===== src/rtl/usb_if_pkg.sv =====
// Shared definitions for the USB data-port command path: command and
// response word layout, decoder state encoding and default bus timeout.
package usb_if_pkg;

  // Command word layout: {we, address, write data}
  localparam int CMD_WE_BIT  = 31;
  localparam int CMD_ADR_HI  = 30;
  localparam int CMD_ADR_LO  = 16;
  localparam int CMD_DAT_HI  = 15;
  localparam int CMD_DAT_LO  = 0;

  // Response word reuses the address/data lanes; bit 31 flags a failure
  localparam int RSP_ERR_BIT = 31;

  // Wishbone wait cycles tolerated before a transaction is abandoned
  localparam int DEF_TIMEOUT = 255;

  typedef enum logic [2:0] {
    ST_IDLE  = 3'd0,
    ST_FETCH = 3'd1,
    ST_LATCH = 3'd2,
    ST_WB    = 3'd3,
    ST_RESP  = 3'd4,
    ST_PUSH  = 3'd5
  } dec_state_t;

endpackage


===== src/rtl/dpi_cmd_dec.sv =====
// Data-port-IN command decoder: pops 32-bit command words, runs each as one
// 16-bit Wishbone transaction and returns read data / error reports as
// 32-bit words on the data-port-OUT FIFO.
//
// state | meaning
// ------+------------------------------------------------------------
// IDLE  | waiting for a command word in the input FIFO
// FETCH | read strobe to the input FIFO (one cycle)
// LATCH | FIFO data valid; captured into the Wishbone request regs
// WB    | strobe on the bus, waiting for ack/err or timeout
// RESP  | response word held, waiting for room in the output FIFO
// PUSH  | output write strobe asserted for one cycle
module dpi_cmd_dec
  import usb_if_pkg::*;
#(
  parameter int unsigned TIMEOUT = DEF_TIMEOUT
) (
  input  logic        clk_i,
  input  logic        rst_i,
  input  logic        dpi_empty_i,
  output logic        dpi_rd_o,
  input  logic [31:0] dpi_dt_i,
  output logic        wb_cyc_o,
  output logic        wb_stb_o,
  output logic        wb_we_o,
  output logic [14:0] wb_adr_o,
  output logic [15:0] wb_dat_o,
  input  logic [15:0] wb_dat_i,
  input  logic        wb_ack_i,
  input  logic        wb_err_i,
  input  logic        dpo_full_i,
  output logic        dpo_wr_o,
  output logic [31:0] dpo_dt_o,
  output logic        busy_o,
  output logic [15:0] err_cnt_o
);

  localparam logic [15:0] TMO = 16'(TIMEOUT);

  dec_state_t  state;
  dec_state_t  state_nxt;
  logic [15:0] wait_cnt;
  logic [15:0] wait_nxt;
  logic [15:0] wait_inc;
  logic        rsp_load;
  logic        rsp_err;
  logic [31:0] rsp_word;

  assign wait_inc = wait_cnt + 16'd1;

  // Next-state logic; ack beats timeout, err beats ack
  always_comb begin
    state_nxt = state;
    wait_nxt  = wait_cnt;
    rsp_load  = 1'b0;
    rsp_err   = 1'b0;
    case (state)
      ST_IDLE: begin
        if (!dpi_empty_i) state_nxt = ST_FETCH;
      end
      ST_FETCH: begin
        state_nxt = ST_LATCH;
      end
      ST_LATCH: begin
        state_nxt = ST_WB;
        wait_nxt  = '0;
      end
      ST_WB: begin
        if (wb_err_i) begin
          state_nxt = ST_RESP;
          rsp_load  = 1'b1;
          rsp_err   = 1'b1;
        end else if (wb_ack_i) begin
          if (wb_we_o) begin
            state_nxt = ST_IDLE;
          end else begin
            state_nxt = ST_RESP;
            rsp_load  = 1'b1;
          end
        end else if (wait_inc == TMO) begin
          state_nxt = ST_RESP;
          rsp_load  = 1'b1;
          rsp_err   = 1'b1;
        end else begin
          wait_nxt = wait_inc;
        end
      end
      ST_RESP: begin
        if (!dpo_full_i) state_nxt = ST_PUSH;
      end
      ST_PUSH: begin
        state_nxt = ST_IDLE;
      end
      default: begin
        state_nxt = ST_IDLE;
      end
    endcase
  end

  // Response word assembled from the request address and the bus result
  always_comb begin
    rsp_word = '0;
    rsp_word[RSP_ERR_BIT]            = rsp_err;
    rsp_word[CMD_ADR_HI:CMD_ADR_LO]  = wb_adr_o;
    rsp_word[CMD_DAT_HI:CMD_DAT_LO]  = rsp_err ? 16'h0000 : wb_dat_i;
  end

  // State and wait-counter registers
  always_ff @(posedge clk_i or posedge rst_i) begin
    if (rst_i) begin
      state    <= ST_IDLE;
      wait_cnt <= '0;
    end else begin
      state    <= state_nxt;
      wait_cnt <= wait_nxt;
    end
  end

  // Registered outputs, decoded from the state being entered
  always_ff @(posedge clk_i or posedge rst_i) begin
    if (rst_i) begin
      dpi_rd_o  <= 1'b0;
      wb_cyc_o  <= 1'b0;
      wb_stb_o  <= 1'b0;
      wb_we_o   <= 1'b0;
      wb_adr_o  <= '0;
      wb_dat_o  <= '0;
      dpo_wr_o  <= 1'b0;
      dpo_dt_o  <= '0;
      busy_o    <= 1'b0;
      err_cnt_o <= '0;
    end else begin
      dpi_rd_o <= (state_nxt == ST_FETCH);
      wb_cyc_o <= (state_nxt == ST_WB);
      wb_stb_o <= (state_nxt == ST_WB);
      dpo_wr_o <= (state_nxt == ST_PUSH);
      busy_o   <= (state_nxt != ST_IDLE);
      if (state == ST_LATCH) begin
        wb_we_o  <= dpi_dt_i[CMD_WE_BIT];
        wb_adr_o <= dpi_dt_i[CMD_ADR_HI:CMD_ADR_LO];
        wb_dat_o <= dpi_dt_i[CMD_DAT_HI:CMD_DAT_LO];
      end
      if (rsp_load) begin
        dpo_dt_o <= rsp_word;
        if (rsp_err && (err_cnt_o != 16'hFFFF)) err_cnt_o <= err_cnt_o + 16'd1;
      end
    end
  end

endmodule


===== config.mk =====
export PLATFORM = asap7
export DESIGN_NAME = dpi_cmd_dec
export DESIGN_NICKNAME = d
export VERILOG_FILES = /design/src/rtl/usb_if_pkg.sv /design/src/rtl/dpi_cmd_dec.sv
export SDC_FILE = /design/constraint.sdc
export NUM_CORES = 1
export LEC_CHECK = 0
export BUFFER_PORTS_ARGS = -buffer_cell BUFx2_ASAP7_75t_R
export CORE_AREA = 1 1 19.6 15.2
export CORNER = WC
export CTS_BUF_LIST = BUFx4_ASAP7_75t_R
export CTS_CLUSTER_DIAMETER = 5
export DETAILED_ROUTE_END_ITERATION = 10
export DIE_AREA = 0 0 20.6 16.2
export GPL_ROUTABILITY_DRIVEN = 0
export SETUP_SLACK_MARGIN = 2.0
export SLEW_MARGIN = 20
export SYNTH_ARGS = -nofsm -noshare
export SYNTH_HDL_FRONTEND = slang
export SYNTH_SLANG_ARGS = --single-unit

===== constraint.sdc =====
# times in ps, capacitances in fF
create_clock -name clk_i -period 766 [get_ports clk_i]
set_input_delay 38.3 -clock clk_i [delete_from_list [all_inputs] [get_ports clk_i]]
set_output_delay 38.3 -clock clk_i [all_outputs]
set_load 1 [all_outputs]

== After elaboration in Yosys (flattened, before gate mapping) ==
Cells that the tools add are included.

* Register bits: 103
* Input port bits: 54
* Output and inout port bits: 85
* Logic and storage cells: 51

* Add/subtract/negate cells: 2
* Equal/unequal tests: 12
* Multiplexer cells: 20
* Reduce and logical (&&, ||, !) cells: 6

{| class="wikitable"
|+ Operators with widths
! cell !! count
|-
| 16-bit two-way mux || 4
|-
| 16-bit by 1-bit adder with 16-bit output (second input constant) || 2
|-
| 16-bit case mux with 2 select lines || 1
|-
| 3-bit two-way mux || 6
|-
| 16-bit by 8-bit equality test with 1-bit output (second input constant) || 1
|-
| 16-bit != test (second input constant) || 1
|-
| 3-bit case mux with 5 select lines || 1
|-
| 3-bit by 2-bit equality test with 1-bit output (second input constant) || 3
|-
| 1-bit two-way mux || 8
|-
| 3-bit by 1-bit equality test with 1-bit output (second input constant) || 2
|-
| 3-bit equality test (second input constant) || 2
|-
| 2-bit != test (second input constant) || 3
|-
| 4-bit AND reduction || 1
|-
| 3-bit zero test || 1
|-
| 3-bit nonzero test || 1
|-
| 2-bit AND reduction || 1
|-
| 2-bit nonzero test || 1
|-
| 1-bit logical AND || 1
|}

== Logic depth before layout (Yosys ltp) ==
Gate-level depths: netlist (run 1).

* Depth in word-level cells: 8
* Depth in mapped cells: 11

== Least setup slack after synthesis (run 1) ==
Ideal clock, no wire load.

* Path type: flip-flop to flip-flop
* Start: reg err_cnt_o[0]
* End: reg err_cnt_o[12]
* Library setup time: 37.4 ps
* Arrival: 567.9 ps
* Required time: 728.6 ps
* Slack: 160.7 ps
* Cell stages (with the launch flop): 9
* Buffers on the path: 1
* Cell sequence: DFFASRHQNx1 > OR5x1 > OR5x1 > OR5x1 > OR3x1 > NOR2x2 > BUFx3 > OR4x1 > XNOR2x1

* Cells in the longest elaborated chain, start to end: 3

{| class="wikitable"
|+ RTL lines
! what !! line !! source
|-
| start: declaration || dpi_cmd_dec.sv:35 || <nowiki>output logic [15:0] err_cnt_o</nowiki>
|-
| start signal: assignment || dpi_cmd_dec.sv:145 || <nowiki>if (rsp_err && (err_cnt_o != 16'hFFFF)) err_cnt_o <= err_cnt_o + 16'd1;</nowiki>
|-
| branches (longest 3 deep; another with 16-bit by 1-bit adder with 16-bit output) || -- ||
|}

Parallel ways; which one is timed is not known.
A chain may end at the register's enable or synchronous reset.

== Worst setup path in the final report (run 1) ==
* Start: reg wait_cnt[2]
* End: reg err_cnt_o[14]

* Cells in the longest elaborated chain, start to end: 8

{| class="wikitable"
|+ RTL lines
! what !! line !! source
|-
| start: declaration || dpi_cmd_dec.sv:42 || <nowiki>logic [15:0] wait_cnt;</nowiki>
|-
| start signal: assignment || dpi_cmd_dec.sv:115 || <nowiki>wait_cnt <= wait_nxt;</nowiki>
|-
| 16-bit by 1-bit adder with 16-bit output * || dpi_cmd_dec.sv:49 || <nowiki>assign wait_inc = wait_cnt + 16'd1;</nowiki>
|-
| 16-bit by 8-bit equality test with 1-bit output * || dpi_cmd_dec.sv:80 || <nowiki>end else if (wait_inc == TMO) begin</nowiki>
|-
| 1-bit two-way mux * || dpi_cmd_dec.sv:80 ||
|-
| 1-bit two-way mux || dpi_cmd_dec.sv:73 || <nowiki>end else if (wb_ack_i) begin</nowiki>
|-
| 1-bit two-way mux || dpi_cmd_dec.sv:69 || <nowiki>if (wb_err_i) begin</nowiki>
|-
| 1-bit two-way mux || dpi_cmd_dec.sv:57 || <nowiki>case (state)</nowiki>
|-
| 1-bit logical AND || dpi_cmd_dec.sv:145 ||
|-
| 2-bit AND reduction (no source line) * || -- ||
|}

Every way passes the cells marked *; elsewhere a longest branch is shown, timed or not.

==> results of run 1 <==
-- placed cells by master, fill, tap and decap left out, types with 2 or more instances in the layout --
master | Yosys | final
NAND2x1 | 26 | 26
NOR3x1 | 3 | 3
OAI21x1 | 12 | 12
AOI21x1 | 3 | 3
NOR2x1 | 7 | 7
OR3x1 | 25 | 25
INVx4 | 0 | 2
INVx6 | 0 | 2
OA211x2 | 19 | 19
DFFASRHQNx1 | 103 | 103
XNOR2x2 | 9 | 9
BUFx2 | 56 | 247
TIEHIx1 | 1 | 103
OR4x1 | 9 | 9
XNOR2x1 | 6 | 6
BUFx5 | 0 | 2
OA21x2 | 53 | 53
AOI22x1 | 3 | 3
OR5x1 | 5 | 5
AO21x1 | 58 | 58
AND2x2 | 3 | 3
BUFx4 | 0 | 9
AND4x1 | 5 | 5
AO32x1 | 3 | 3
OR2x2 | 8 | 8
AND3x1 | 4 | 4
INVx1 | 106 | 105
-- power by group --
part	switching (mW)	total [mW]	internal (mW)
sequential	0.0192	0.192	0.173
clock	0.0467	0.0688	0.0221
combinational	0.127	0.261	0.134
-- worst max path at each step --
stage	slack, ps	to	depth (start not counted)
after floorplan	161	err_cnt_o[12]	8
final	79	err_cnt_o[14]	8
after detailed placement	83	err_cnt_o[14]	8
after CTS	78	err_cnt_o[14]	8
after global placement	94	err_cnt_o[14]	8
after global routing	59	err_cnt_o[14]	8
-- worst register-to-register path, stage by stage (launching register included) --
cell	delay, ps
DFFASRHQNx1	123
OR5x1	87
OR4x1	96
AND3x1	51
OA211x2	52
AOI22x1	88
BUFx2	91
NOR2x1	44
AOI22x1	26
-- layer usage --
layer | routed length [µm] | global-route usage (%) | vias up
M1 | - | - | 2206
M2 | 722 | 15.2 | 3213
M3 | 773 | 11.7 | 307
M4 | 149 | 2.16 | 85
M5 | 68 | 1.81 | 0
M6 | 0 | 0 | 0
M7 | 0 | 0 | -
-- per-stage QoR --
step / power, mW / area (µm²)
CTS: 0.527 / 98.9
floorplan: 0.403 / 80.8
global route: 0.546 / 99.3
global placement: 0.452 / 90.0
detailed placement: 0.453 / 90.0
finish: 0.522 / 99.3
-- state kept, by name, summed over array words and instances (netlist names) --
signal,flops
wait_cnt,16
err_cnt_o,16
dpo_dt_o,32
busy_o,1
dpo_wr_o,1
wb_we_o,1
wb_stb_o,1
wb_dat_o,16
wb_adr_o,15
state,3
dpi_rd_o,1
-- layout make-up --
| class | instances | area (µm²) |
|---|---|---|
| fill | 1298 | 161 |
| sequential | 103 | 39.0 |
| multi-input combinational | 267 | 27.6 |
| timing repair buffer | 250 | 18.3 |
| inverter | 106 | 4.68 |
| tie | 103 | 4.51 |
| tap | 104 | 3.03 |
| clock inverter | 7 | 1.20 |
| clock buffer | 9 | 0.919 |
-- logic make-up after synthesis --
family / Yosys count / synth area share (%)
DFF: 103 / 51.1
other: 1 / 0.0573
AOI/OAI and AO/OA: 153 / 20.3
buffers and inverters: 170 / 12.7
and+or+nand+nor: 99 / 12.5
xor gates and xnor gates: 15 / 3.27
==> summary.txt, run 1 <==
Yosys
  – Fraction of registers with async set/reset: 100%
  – Synth cell count leaders: INVx1, DFFASRHQNx1, AO21x1, BUFx2, OA21x2
  – Netlist Area Pre-Place: 76.4 µm²
  – #FFs+latches synth: 103
  – Synth top area share: 51.1%
  – Mean Syn Cell Area: 0.141 µm²
  – Top cell type by total area after synthesis: DFFASRHQNx1
  – Ys Warns: 1
  – Cell with the most instances after synthesis: INVx1
  – Sequential fraction of the synthesis area: 51.1%
  – Cells after Synth: 541
  – Synth area leaders: DFFASRHQNx1, OA21x2, AO21x1
  – Ys flop type: DFFASRHQNx1
  – Post-synthesis cell type count: 32

Hold path
  – Hold Path Sink: dpo_dt_o[3]
  – Worst Hold Path Cells: 3
  – Hold Path Origin: wb_dat_i[3]
  – Min-delay worst type: input port to flop

Floorplan
  – Die Area: 334 µm²
  – Num ports: 139
  – Die Wd: 20.6 µm
  – Std-Cell Rows: 52
  – Initial Utilization: 29.4%
  – Core Region: 260 µm²
  – Die Ht: 16.2 µm

Route
  – Post-route DRC: 0
  – Antenna Nets Post-Route: 0
  – Final WL: 1.71 mm
  – DR vias/cell: 6.12
  – 1st-pass router iterations: 3
  – DR vias: 5,811
  – 1st-iter DRT viols: 127
  – WL/cell: 1.81 µm

Placement
  – Post-place setup slack: 82.7 ps
  – Detailed placer's ending HPWL: 1.22 mm
  – I/O Buffers: 138
  – Placed cell count: 834

Clock tree
  – CTS tree: done
  – Cts repair resizes: 0
  – Worst skew pair latency: 101 ps
  – Post-CTS Repair Setup Buffers: 0
  – Clock Path Buffers: 2
  – CTS Buf Count: 9
  – Root Driver: BUFx4
  – Number of clock sinks: 103
  – H-tree depth: 3
  – Clk slew on worst S/H paths: 48 ps
  – Hold-fix buffers at CTS: 94

STA
  – Achievable frequency: 1460 MHz
  – Skew final: 8.66 ps
  – Slew Viols, Final: 0
  – Setup tns final: 0 ps
  – Fin crit period: 687 ps
  – RSZ-0062 raised after global routing: no
  – Setup ws final: 79.3 ps
  – Worst-Margin Slew: 203 ps
  – Hold Vio Cnt, Final: 0
  – WHS: 7.86 ps
  – Finish-stage setup viols: 0
  – Max transition margin: 36.5%
  – Final Cycle Share: 89.6%

Critical path
  – Largest fanout on the critical path: 13
  – Worst EP required: 835 ps
  – Worst reg2reg setup slack: 79 ps
  – FF-to-FF End: err_cnt_o[14]
  – WP buf/inv: 1
  – CP Class: flop to flop
  – Critical Path Most Common Cell: AOI22x1
  – CP Data Arrival Time: 756 ps
  – Reg2Reg Depth: 8
  – Ordered list of cells on the worst path: OR5x1, OR4x1, AND3x1, OA211x2, AOI22x1, BUFx2, NOR2x1, AOI22x1
  – Reg-to-Reg Start: wait_cnt[2]
  – CP peak stage delay: 123 ps
  – Startpoint Class: flop
  – CP startpoint: wait_cnt[2]
  – CP delay by family, top: simple AND/OR/NAND/NOR gates
  – CP Capture Type: flop
  – CP max-delay cell: DFFASRHQNx1

Power and ir drop
  – Leak pwr: 966 nW
  – Maximum vdd drop: 0.00151 V
  – Pwr dens: 5260 mW/mm²

Layout
  – Share of post-route cells with drive strength above 1: 42.8%
  – Area Growth Syn to Fin: 30.0%
  – ANT cells: 0
  – Finished Layout Cells: 949
  – # nets final: 894
  – Utilization after layout: 38.2%

Global routing
  – GRT overflow: 0
  – Largest net degree at the start of global routing: 59
  – First-pass GRT wire length: 2.70 mm
  – Vias in the first global route: 5,387
  – Total global-route track usage: 6.29%

Status
  – Outcome: complete, no violations

Job
  – Max-Cap Viols: 0
Note: power is estimated with default switching activity, not from simulation.
==> run 2, diff against run 1 <==
- clock period: 766 -> 570 ps (I/O delays scaled with it)
==> run 2 against run 1 <==
Sequential share of layout area is 2.2 points lower. Sequential cell count stayed put. Core utilization is 2.3 points higher. Die area stayed put. Wire length is 6.1% higher. Clock power is 36% higher. Critical path type unchanged. Largest power group unchanged. Highest routed layer unchanged.
==> summary.txt, run 2 (synthesis gave the netlist of run 1 again) <==
Global routing
  – Largest net degree at the start of global routing: 60 (+1.7%)
  – GRT overflow: 0 (unchanged)
  – Vias in the first global route: 5,613 (+4.2%)
  – Total global-route track usage: 6.54% (+0.25 points)
  – First-pass GRT wire length: 2.80 mm (+3.6%)

Route
  – DR vias: 6,162 (+6.0%)
  – WL M2: 767 µm (+6.2%)
  – Antenna Nets Post-Route: 0 (unchanged)
  – 1st-iter DRT viols: 126 (-0.79%)
  – DR WL M3: 821 µm (+6.2%)
  – WL/cell: 1.79 µm (-1.1%)
  – Post-route DRC: 0 (unchanged)
  – 1st-pass router iterations: 3 (unchanged)
  – DR WL M4: 162 µm (+8.7%)
  – Final WL: 1.82 mm (+6.1%)
  – DR vias/cell: 6.05 (-1.1%)

Critical path
  – Largest fanout on the critical path: 16 (+3)
  – Reg2Reg Depth: 9 (+1)
  – Worst EP required: 643 ps (-192 ps)
  – Startpoint Class: flop
  – CP Data Arrival Time: 641 ps (-115 ps)
  – CP Class: flop to flop
  – CP Capture Type: flop

Layout
  – Max FFs per register: 32 (unchanged)
  – Final Cell Area: 105 µm² (+5.9%)
  – Most frequent cells in the layout: BUFx2, INVx1, DFFASRHQNx1, TIEHIx1, AO21x1
  – Commonest non-fill, non-tap cell in the layout: BUFx2
  – Fill cell count: 1,313 (+1.2%)
  – Finished Layout Cells: 1,018 (+7.3%)
  – ANT cells: 0 (unchanged)
  – Share of post-route cells with drive strength above 1: 47.4% (+4.5 points)
  – # nets final: 963 (+7.7%)
  – Area Growth Syn to Fin: 37.8%
  – Biggest register: dpo_dt_o

STA
  – Fin crit period: 568 ps (-119 ps)
  – Max transition margin: 31.7% (-4.7 points)
  – Setup tns final: 0 ps (unchanged)
  – Worst-Margin Slew: 218 ps (+15.2 ps)
  – Hold Vio Cnt, Final: 0 (unchanged)
  – Achievable frequency: 1760 MHz (+21%)
  – RSZ-0062 raised after global routing: yes
  – Skew final: 8.41 ps (-0.250 ps)
  – Final Cycle Share: 99.7% (+10 points)
  – Finish-stage setup viols: 0 (unchanged)
  – Slew Viols, Final: 0 (unchanged)

Placement
  – Dpl cell area: 92.2 µm² (+2.5%)
  – Placed cell count: 861 (+3.2%)
  – Detailed placer's ending HPWL: 1.25 mm (+2.8%)
  – I/O Buffers: 138 (unchanged)

Power and ir drop
  – Total Power: 729 µW (+40%)
  – Leak pwr: 1070 nW (+10%)
  – Pwr dens: 6930 mW/mm² (+32%)
  – Maximum vdd drop: 0.00161 V (+7.2%)

Hold path
  – Worst Hold Path Cells: 5 (+2)
  – Min-delay worst type: input port to flop

Clock tree
  – CTS tree: done
  – Worst skew pair latency: 101 ps (about the same)
  – Root Driver: BUFx4
  – CTS Buf Count: 9 (unchanged)
  – Clk slew on worst S/H paths: 48 ps (about the same)
  – H-tree depth: 3 (unchanged)
  – Clock Path Buffers: 2 (unchanged)
  – Number of clock sinks: 103 (unchanged)

Floorplan
  – Core Region: 260 µm² (unchanged)
  – Initial Utilization: 29.4% (unchanged)
  – Num ports: 139 (unchanged)
  – Std-Cell Rows: 52 (unchanged)
  – Die Area: 334 µm² (unchanged)
  – Die Wd: 20.6 µm (unchanged)
  – Die Ht: 16.2 µm (unchanged)

Status
  – Outcome: complete, no violations

Job
  – Max-Cap Viols: 0 (unchanged)
[run 2: cell type report]
class / instances / area [µm²] / area share (%)
clock buffers: 9 / 0.919 / 0.873
well taps: 104 / 3.03 / 2.88
repair buffers: 317 / 23.7 / 22.5
clock inverters: 7 / 1.36 / 1.29
inverters: 106 / 4.71 / 4.48
tie cells: 103 / 4.51 / 4.28
flip-flops and latches: 103 / 39.0 / 37.1
multi-input cells: 269 / 28.0 / 26.6
[run 2: worst paths after layout]
check,startpoint,endpoint,slack [ps]
min in group asynchronous,rst_i,wb_dat_o[8],9
setup reg to reg,wait_cnt[4],dpo_dt_o[17],2
hold / removal,dpo_full_i,state[0],9
setup / recovery,wait_cnt[4],dpo_dt_o[17],2
max in group asynchronous,rst_i,dpo_dt_o[17],459
hold reg to reg,dpo_dt_o[31],dpo_dt_o[31],85
[run 2: timing repair]
action,in CTS,in global routing
endpoints found under the hold margin,58,22
cloned,1,3
endpoints found under the setup margin,21,39
setup buffers,0,4
gates resized for setup,1,13
hold buffers,111,22
pin swaps,0,9
[run 2: per-layer routing]
metal	track usage (%)	share of wire (%)
M6	0	0
M2	15.9	42
M3	11.8	45
M5	2.05	3.7
M7	0	0
M4	2.54	8.9
[run 2: report_power, final]
part	internal (mW)	switching [mW]	leakage (nW)	total (mW)
clock	0.0298	0.0639	28.2	0.0937
combinational	0.198	0.181	798	0.380
sequential	0.232	0.0230	240	0.255
total	0.460	0.268	1070	0.729
[run 2: through the flow]
stage                     setup WS (ps)  hold WS, ps  util, %
after floorplan                   -30.3         24.2        -
after global placement             5.93         43.4     35.5
after detailed placement         -0.302         43.7     35.5
after CTS                         -4.07        0.107     39.5
after global routing              -9.74       0.0158     40.5
final                              1.97         8.97     40.5
[run 2: worst max-delay path, cell delays in order, from the launching register on]
cell and delay [ps]:
DFFASRHQNx1 100, OR5x1 85, OR4x1 90, AND3x1 46
OA211x2 52, AOI22x1 26, BUFx6f 37, BUFx6f 38
AO21x1 31, OA21x2 32
==> run 3, diff against run 2 <==
- CORE_AREA: 1 1 19.6 15.2 -> 1 1 17.1 17.3
- DIE_AREA: 0 0 20.6 16.2 -> 0 0 18.1 18.3
==> run 3 against run 2 <==
Sequential share of layout area increased by 0.97 points. Critical endpoint is now dpo_dt_o[4]. Largest cell class unchanged. Global-route usage decreased by 0.22 points. Wire length decreased by 3.4%. Sequential power about the same. Via count decreased by 3.5%. Setup slack improved by 12 ps. Maximum frequency increased by 2.2%.
==> summary.txt, run 3 (synthesis gave the netlist of run 1 again) <==
Critical path
  – CP Class: flop to flop
  – CP delay by family, top: simple AND/OR/NAND/NOR gates
  – CP Capture Type: flop
  – CP peak stage delay: 100 ps (about the same)
  – Ordered list of cells on the worst path: OR5x1, OR4x2, AND3x1, OA211x2, AOI22x1, BUFx6f, BUFx6f, OA211x2
  – CP Data Arrival Time: 626 ps (-16 ps)
  – Startpoint Class: flop
  – Worst EP required: 640 ps (-3 ps)
  – Largest fanout on the critical path: 18 (+2)
  – CP max-delay cell: DFFASRHQNx1
  – WP buf/inv: 2 (unchanged)

Power and ir drop
  – Leak pwr: 1030 nW (-3.7%)
  – Net Sw Power: 255 µW (-4.8%)
  – Sw Ratio: 36.4% (-0.33 points)
  – Combinational Power Share: 51.8% (-0.3 points)
  – Clock power share: 11.9% (-0.9 points)
  – Maximum vdd drop: 0.00262 V (+62%)
  – Sequential share of power: 36.4% (+1.4 points)
  – Pwr dens: 6830 mW/mm² (-1.4%)
  – P_int: 444 µW (-3.4%)

Global routing
  – Vias in the first global route: 5,523 (-1.6%)
  – First-pass GRT wire length: 2.71 mm (-3.1%)
  – GRT overflow: 0 (unchanged)
  – Total global-route track usage: 6.32% (-0.22 points)
  – Largest net degree at the start of global routing: 59 (-1.7%)

Clock tree
  – CTS tree: done
  – Number of clock sinks: 103 (unchanged)
  – Root Driver: BUFx4
  – Clk slew on worst S/H paths: 45 ps (-2 ps)
  – Clock Path Buffers: 2 (unchanged)
  – Worst skew pair latency: 98 ps (-3 ps)
  – CTS Buf Count: 9 (unchanged)
  – H-tree depth: 3 (unchanged)

Route
  – DR vias/cell: 5.92 (-2.1%)
  – WL/cell: 1.75 µm (-2.1%)
  – Antenna Nets Post-Route: 0 (unchanged)
  – 1st-pass router iterations: 3 (unchanged)
  – 1st-iter DRT viols: 140 (+11%)
  – Final WL: 1.76 mm (-3.4%)
  – DR vias: 5,948 (-3.5%)
  – Post-route DRC: 0 (unchanged)

Layout
  – Area Growth Syn to Fin: 34.3%
  – Share of post-route cells with drive strength above 1: 45.8% (-1.6 points)
  – Commonest non-fill, non-tap cell in the layout: BUFx2
  – Most frequent cells in the layout: BUFx2, INVx1, DFFASRHQNx1, TIEHIx1, AO21x1
  – Utilization after layout: 39.5% (-1.0 points)
  – Biggest register: dpo_dt_o
  – Max FFs per register: 32 (unchanged)
  – ANT cells: 0 (unchanged)
  – # nets final: 933 (-3.1%)

Placement
  – Post-place setup slack: -7.27 ps (-6.97 ps)
  – I/O Buffers: 138 (unchanged)
  – Detailed placer's ending HPWL: 1.22 mm (-2.8%)

Floorplan
  – Die Area: 331 µm² (-0.75%)
  – Num ports: 139 (unchanged)
  – Die Ht: 18.3 µm (+13%)
  – Die Wd: 18.1 µm (-12%)
  – Core Region: 260 µm² (about the same)
  – Initial Utilization: 29.4% (about the same)
  – Std-Cell Rows: 60 (+15%)

Job
  – Max-Cap Viols: 0 (unchanged)

STA
  – Finish-stage setup viols: 0 (unchanged)
  – Setup ws final: 14.2 ps (+12.2 ps)
  – Max transition margin: 35.3% (+3.6 points)
  – Slew Viols, Final: 0 (unchanged)
  – RSZ-0062 raised after global routing: yes
  – Fin crit period: 556 ps (-12.2 ps)
  – Achievable frequency: 1800 MHz (+2.2%)
  – Final Cycle Share: 97.5% (-2.1 points)
  – Hold Vio Cnt, Final: 0 (unchanged)
  – Skew final: 7.61 ps (-0.801 ps)
  – Worst-Margin Slew: 207 ps (-11.5 ps)

Hold path
  – Min-delay worst type: input port to asynchronous set/reset pin

Status
  – Outcome: complete, no violations
[run 3: changes by cell type in the layout (fill, tap and decap cells not counted), moves of 2 or more]
cell | previous run | this run
BUFx2 | 305 | 277
INVx2 | 1 | 4
BUFx6f | 6 | 3
CKINVDCx5p33 | 2 | 0
[run 3: path summary, 6_finish.rpt]
path / from / endpoint / slack [ps] / cells past startpoint
min in group clk_i: dpi_dt_i[30] / wb_adr_o[14] / 9 / 4
setup reg to reg: wait_cnt[4] / dpo_dt_o[4] / 14 / 8
max in group asynchronous: rst_i / busy_o / 394 / 5
hold / removal: rst_i / dpo_dt_o[5] / 6 / 4
setup / recovery: wait_cnt[4] / dpo_dt_o[4] / 14 / 8
hold reg to reg: dpo_dt_o[31] / dpo_dt_o[31] / 85 / 1
[run 3: area by class of cell]
type,count,area (µm²)
flip-flops and latches,103,39.0
inverters,106,4.71
repair buffers,286,21.2
well taps,120,3.50
clock inverters,7,0.510
clock buffers,9,0.919
fillers,1370,157
tie cells,103,4.51
multi-input cells,270,28.1
[run 3: worst register-to-register path: cells and delay by family (launching register included)]
kind / cells / stage delay (ps)
DFF: 1 / 100
AOI/OAI and AO/OA: 3 / 125
and+or+nand+nor: 3 / 214
buffers and inverters: 2 / 89
[run 3: routing by layer]
layer / part of all wire, % / vias to the layer above / GRT usage (%) / routed length (µm)
M1: - / 2285 / - / -
M2: 39 / 3246 / 14.5 / 683
M3: 48 / 310 / 12.2 / 839
M4: 8.2 / 107 / 1.74 / 144
M5: 5.1 / 0 / 2.65 / 89
M6: 0 / 0 / 0 / 0
M7: 0 / - / 0 / 0
[run 3: metrics by stage]
stage          instance area [µm²]  power (mW)  hold WS, ps  TNS (ps)  instances
6_report                       103       0.700         6.22         0       1004
5_1_grt                        103       0.732        0.135    -0.338       1004
4_1_cts                        102       0.704         3.43     -1.79        995
3_5_place_dp                  92.5       0.613         56.1     -97.4        873
3_3_place_gp                  92.5       0.611         57.1         0        873
2_1_floorplan                 81.6       0.550         24.2      -929        643
[run 3: power by group through the flow]
stage          sequential [mW]  combinational [mW]  clock, mW
4_1_cts                  0.255               0.364     0.0848
3_5_place_dp             0.260               0.353          0
3_3_place_gp             0.260               0.351          0
5_1_grt                  0.258               0.385     0.0896
6_report                 0.255               0.363     0.0830
2_1_floorplan            0.261               0.290          0
[run 3: timing repair]
action | in CTS | in global routing
endpoints found under the hold margin | 96 | 4
hold buffers | 103 | 4
setup endpoints to repair | 19 | 55
cloned | 2 | 1
pin swaps | 0 | 5
gates resized for setup | 2 | 4
setup buffers | 1 | 4
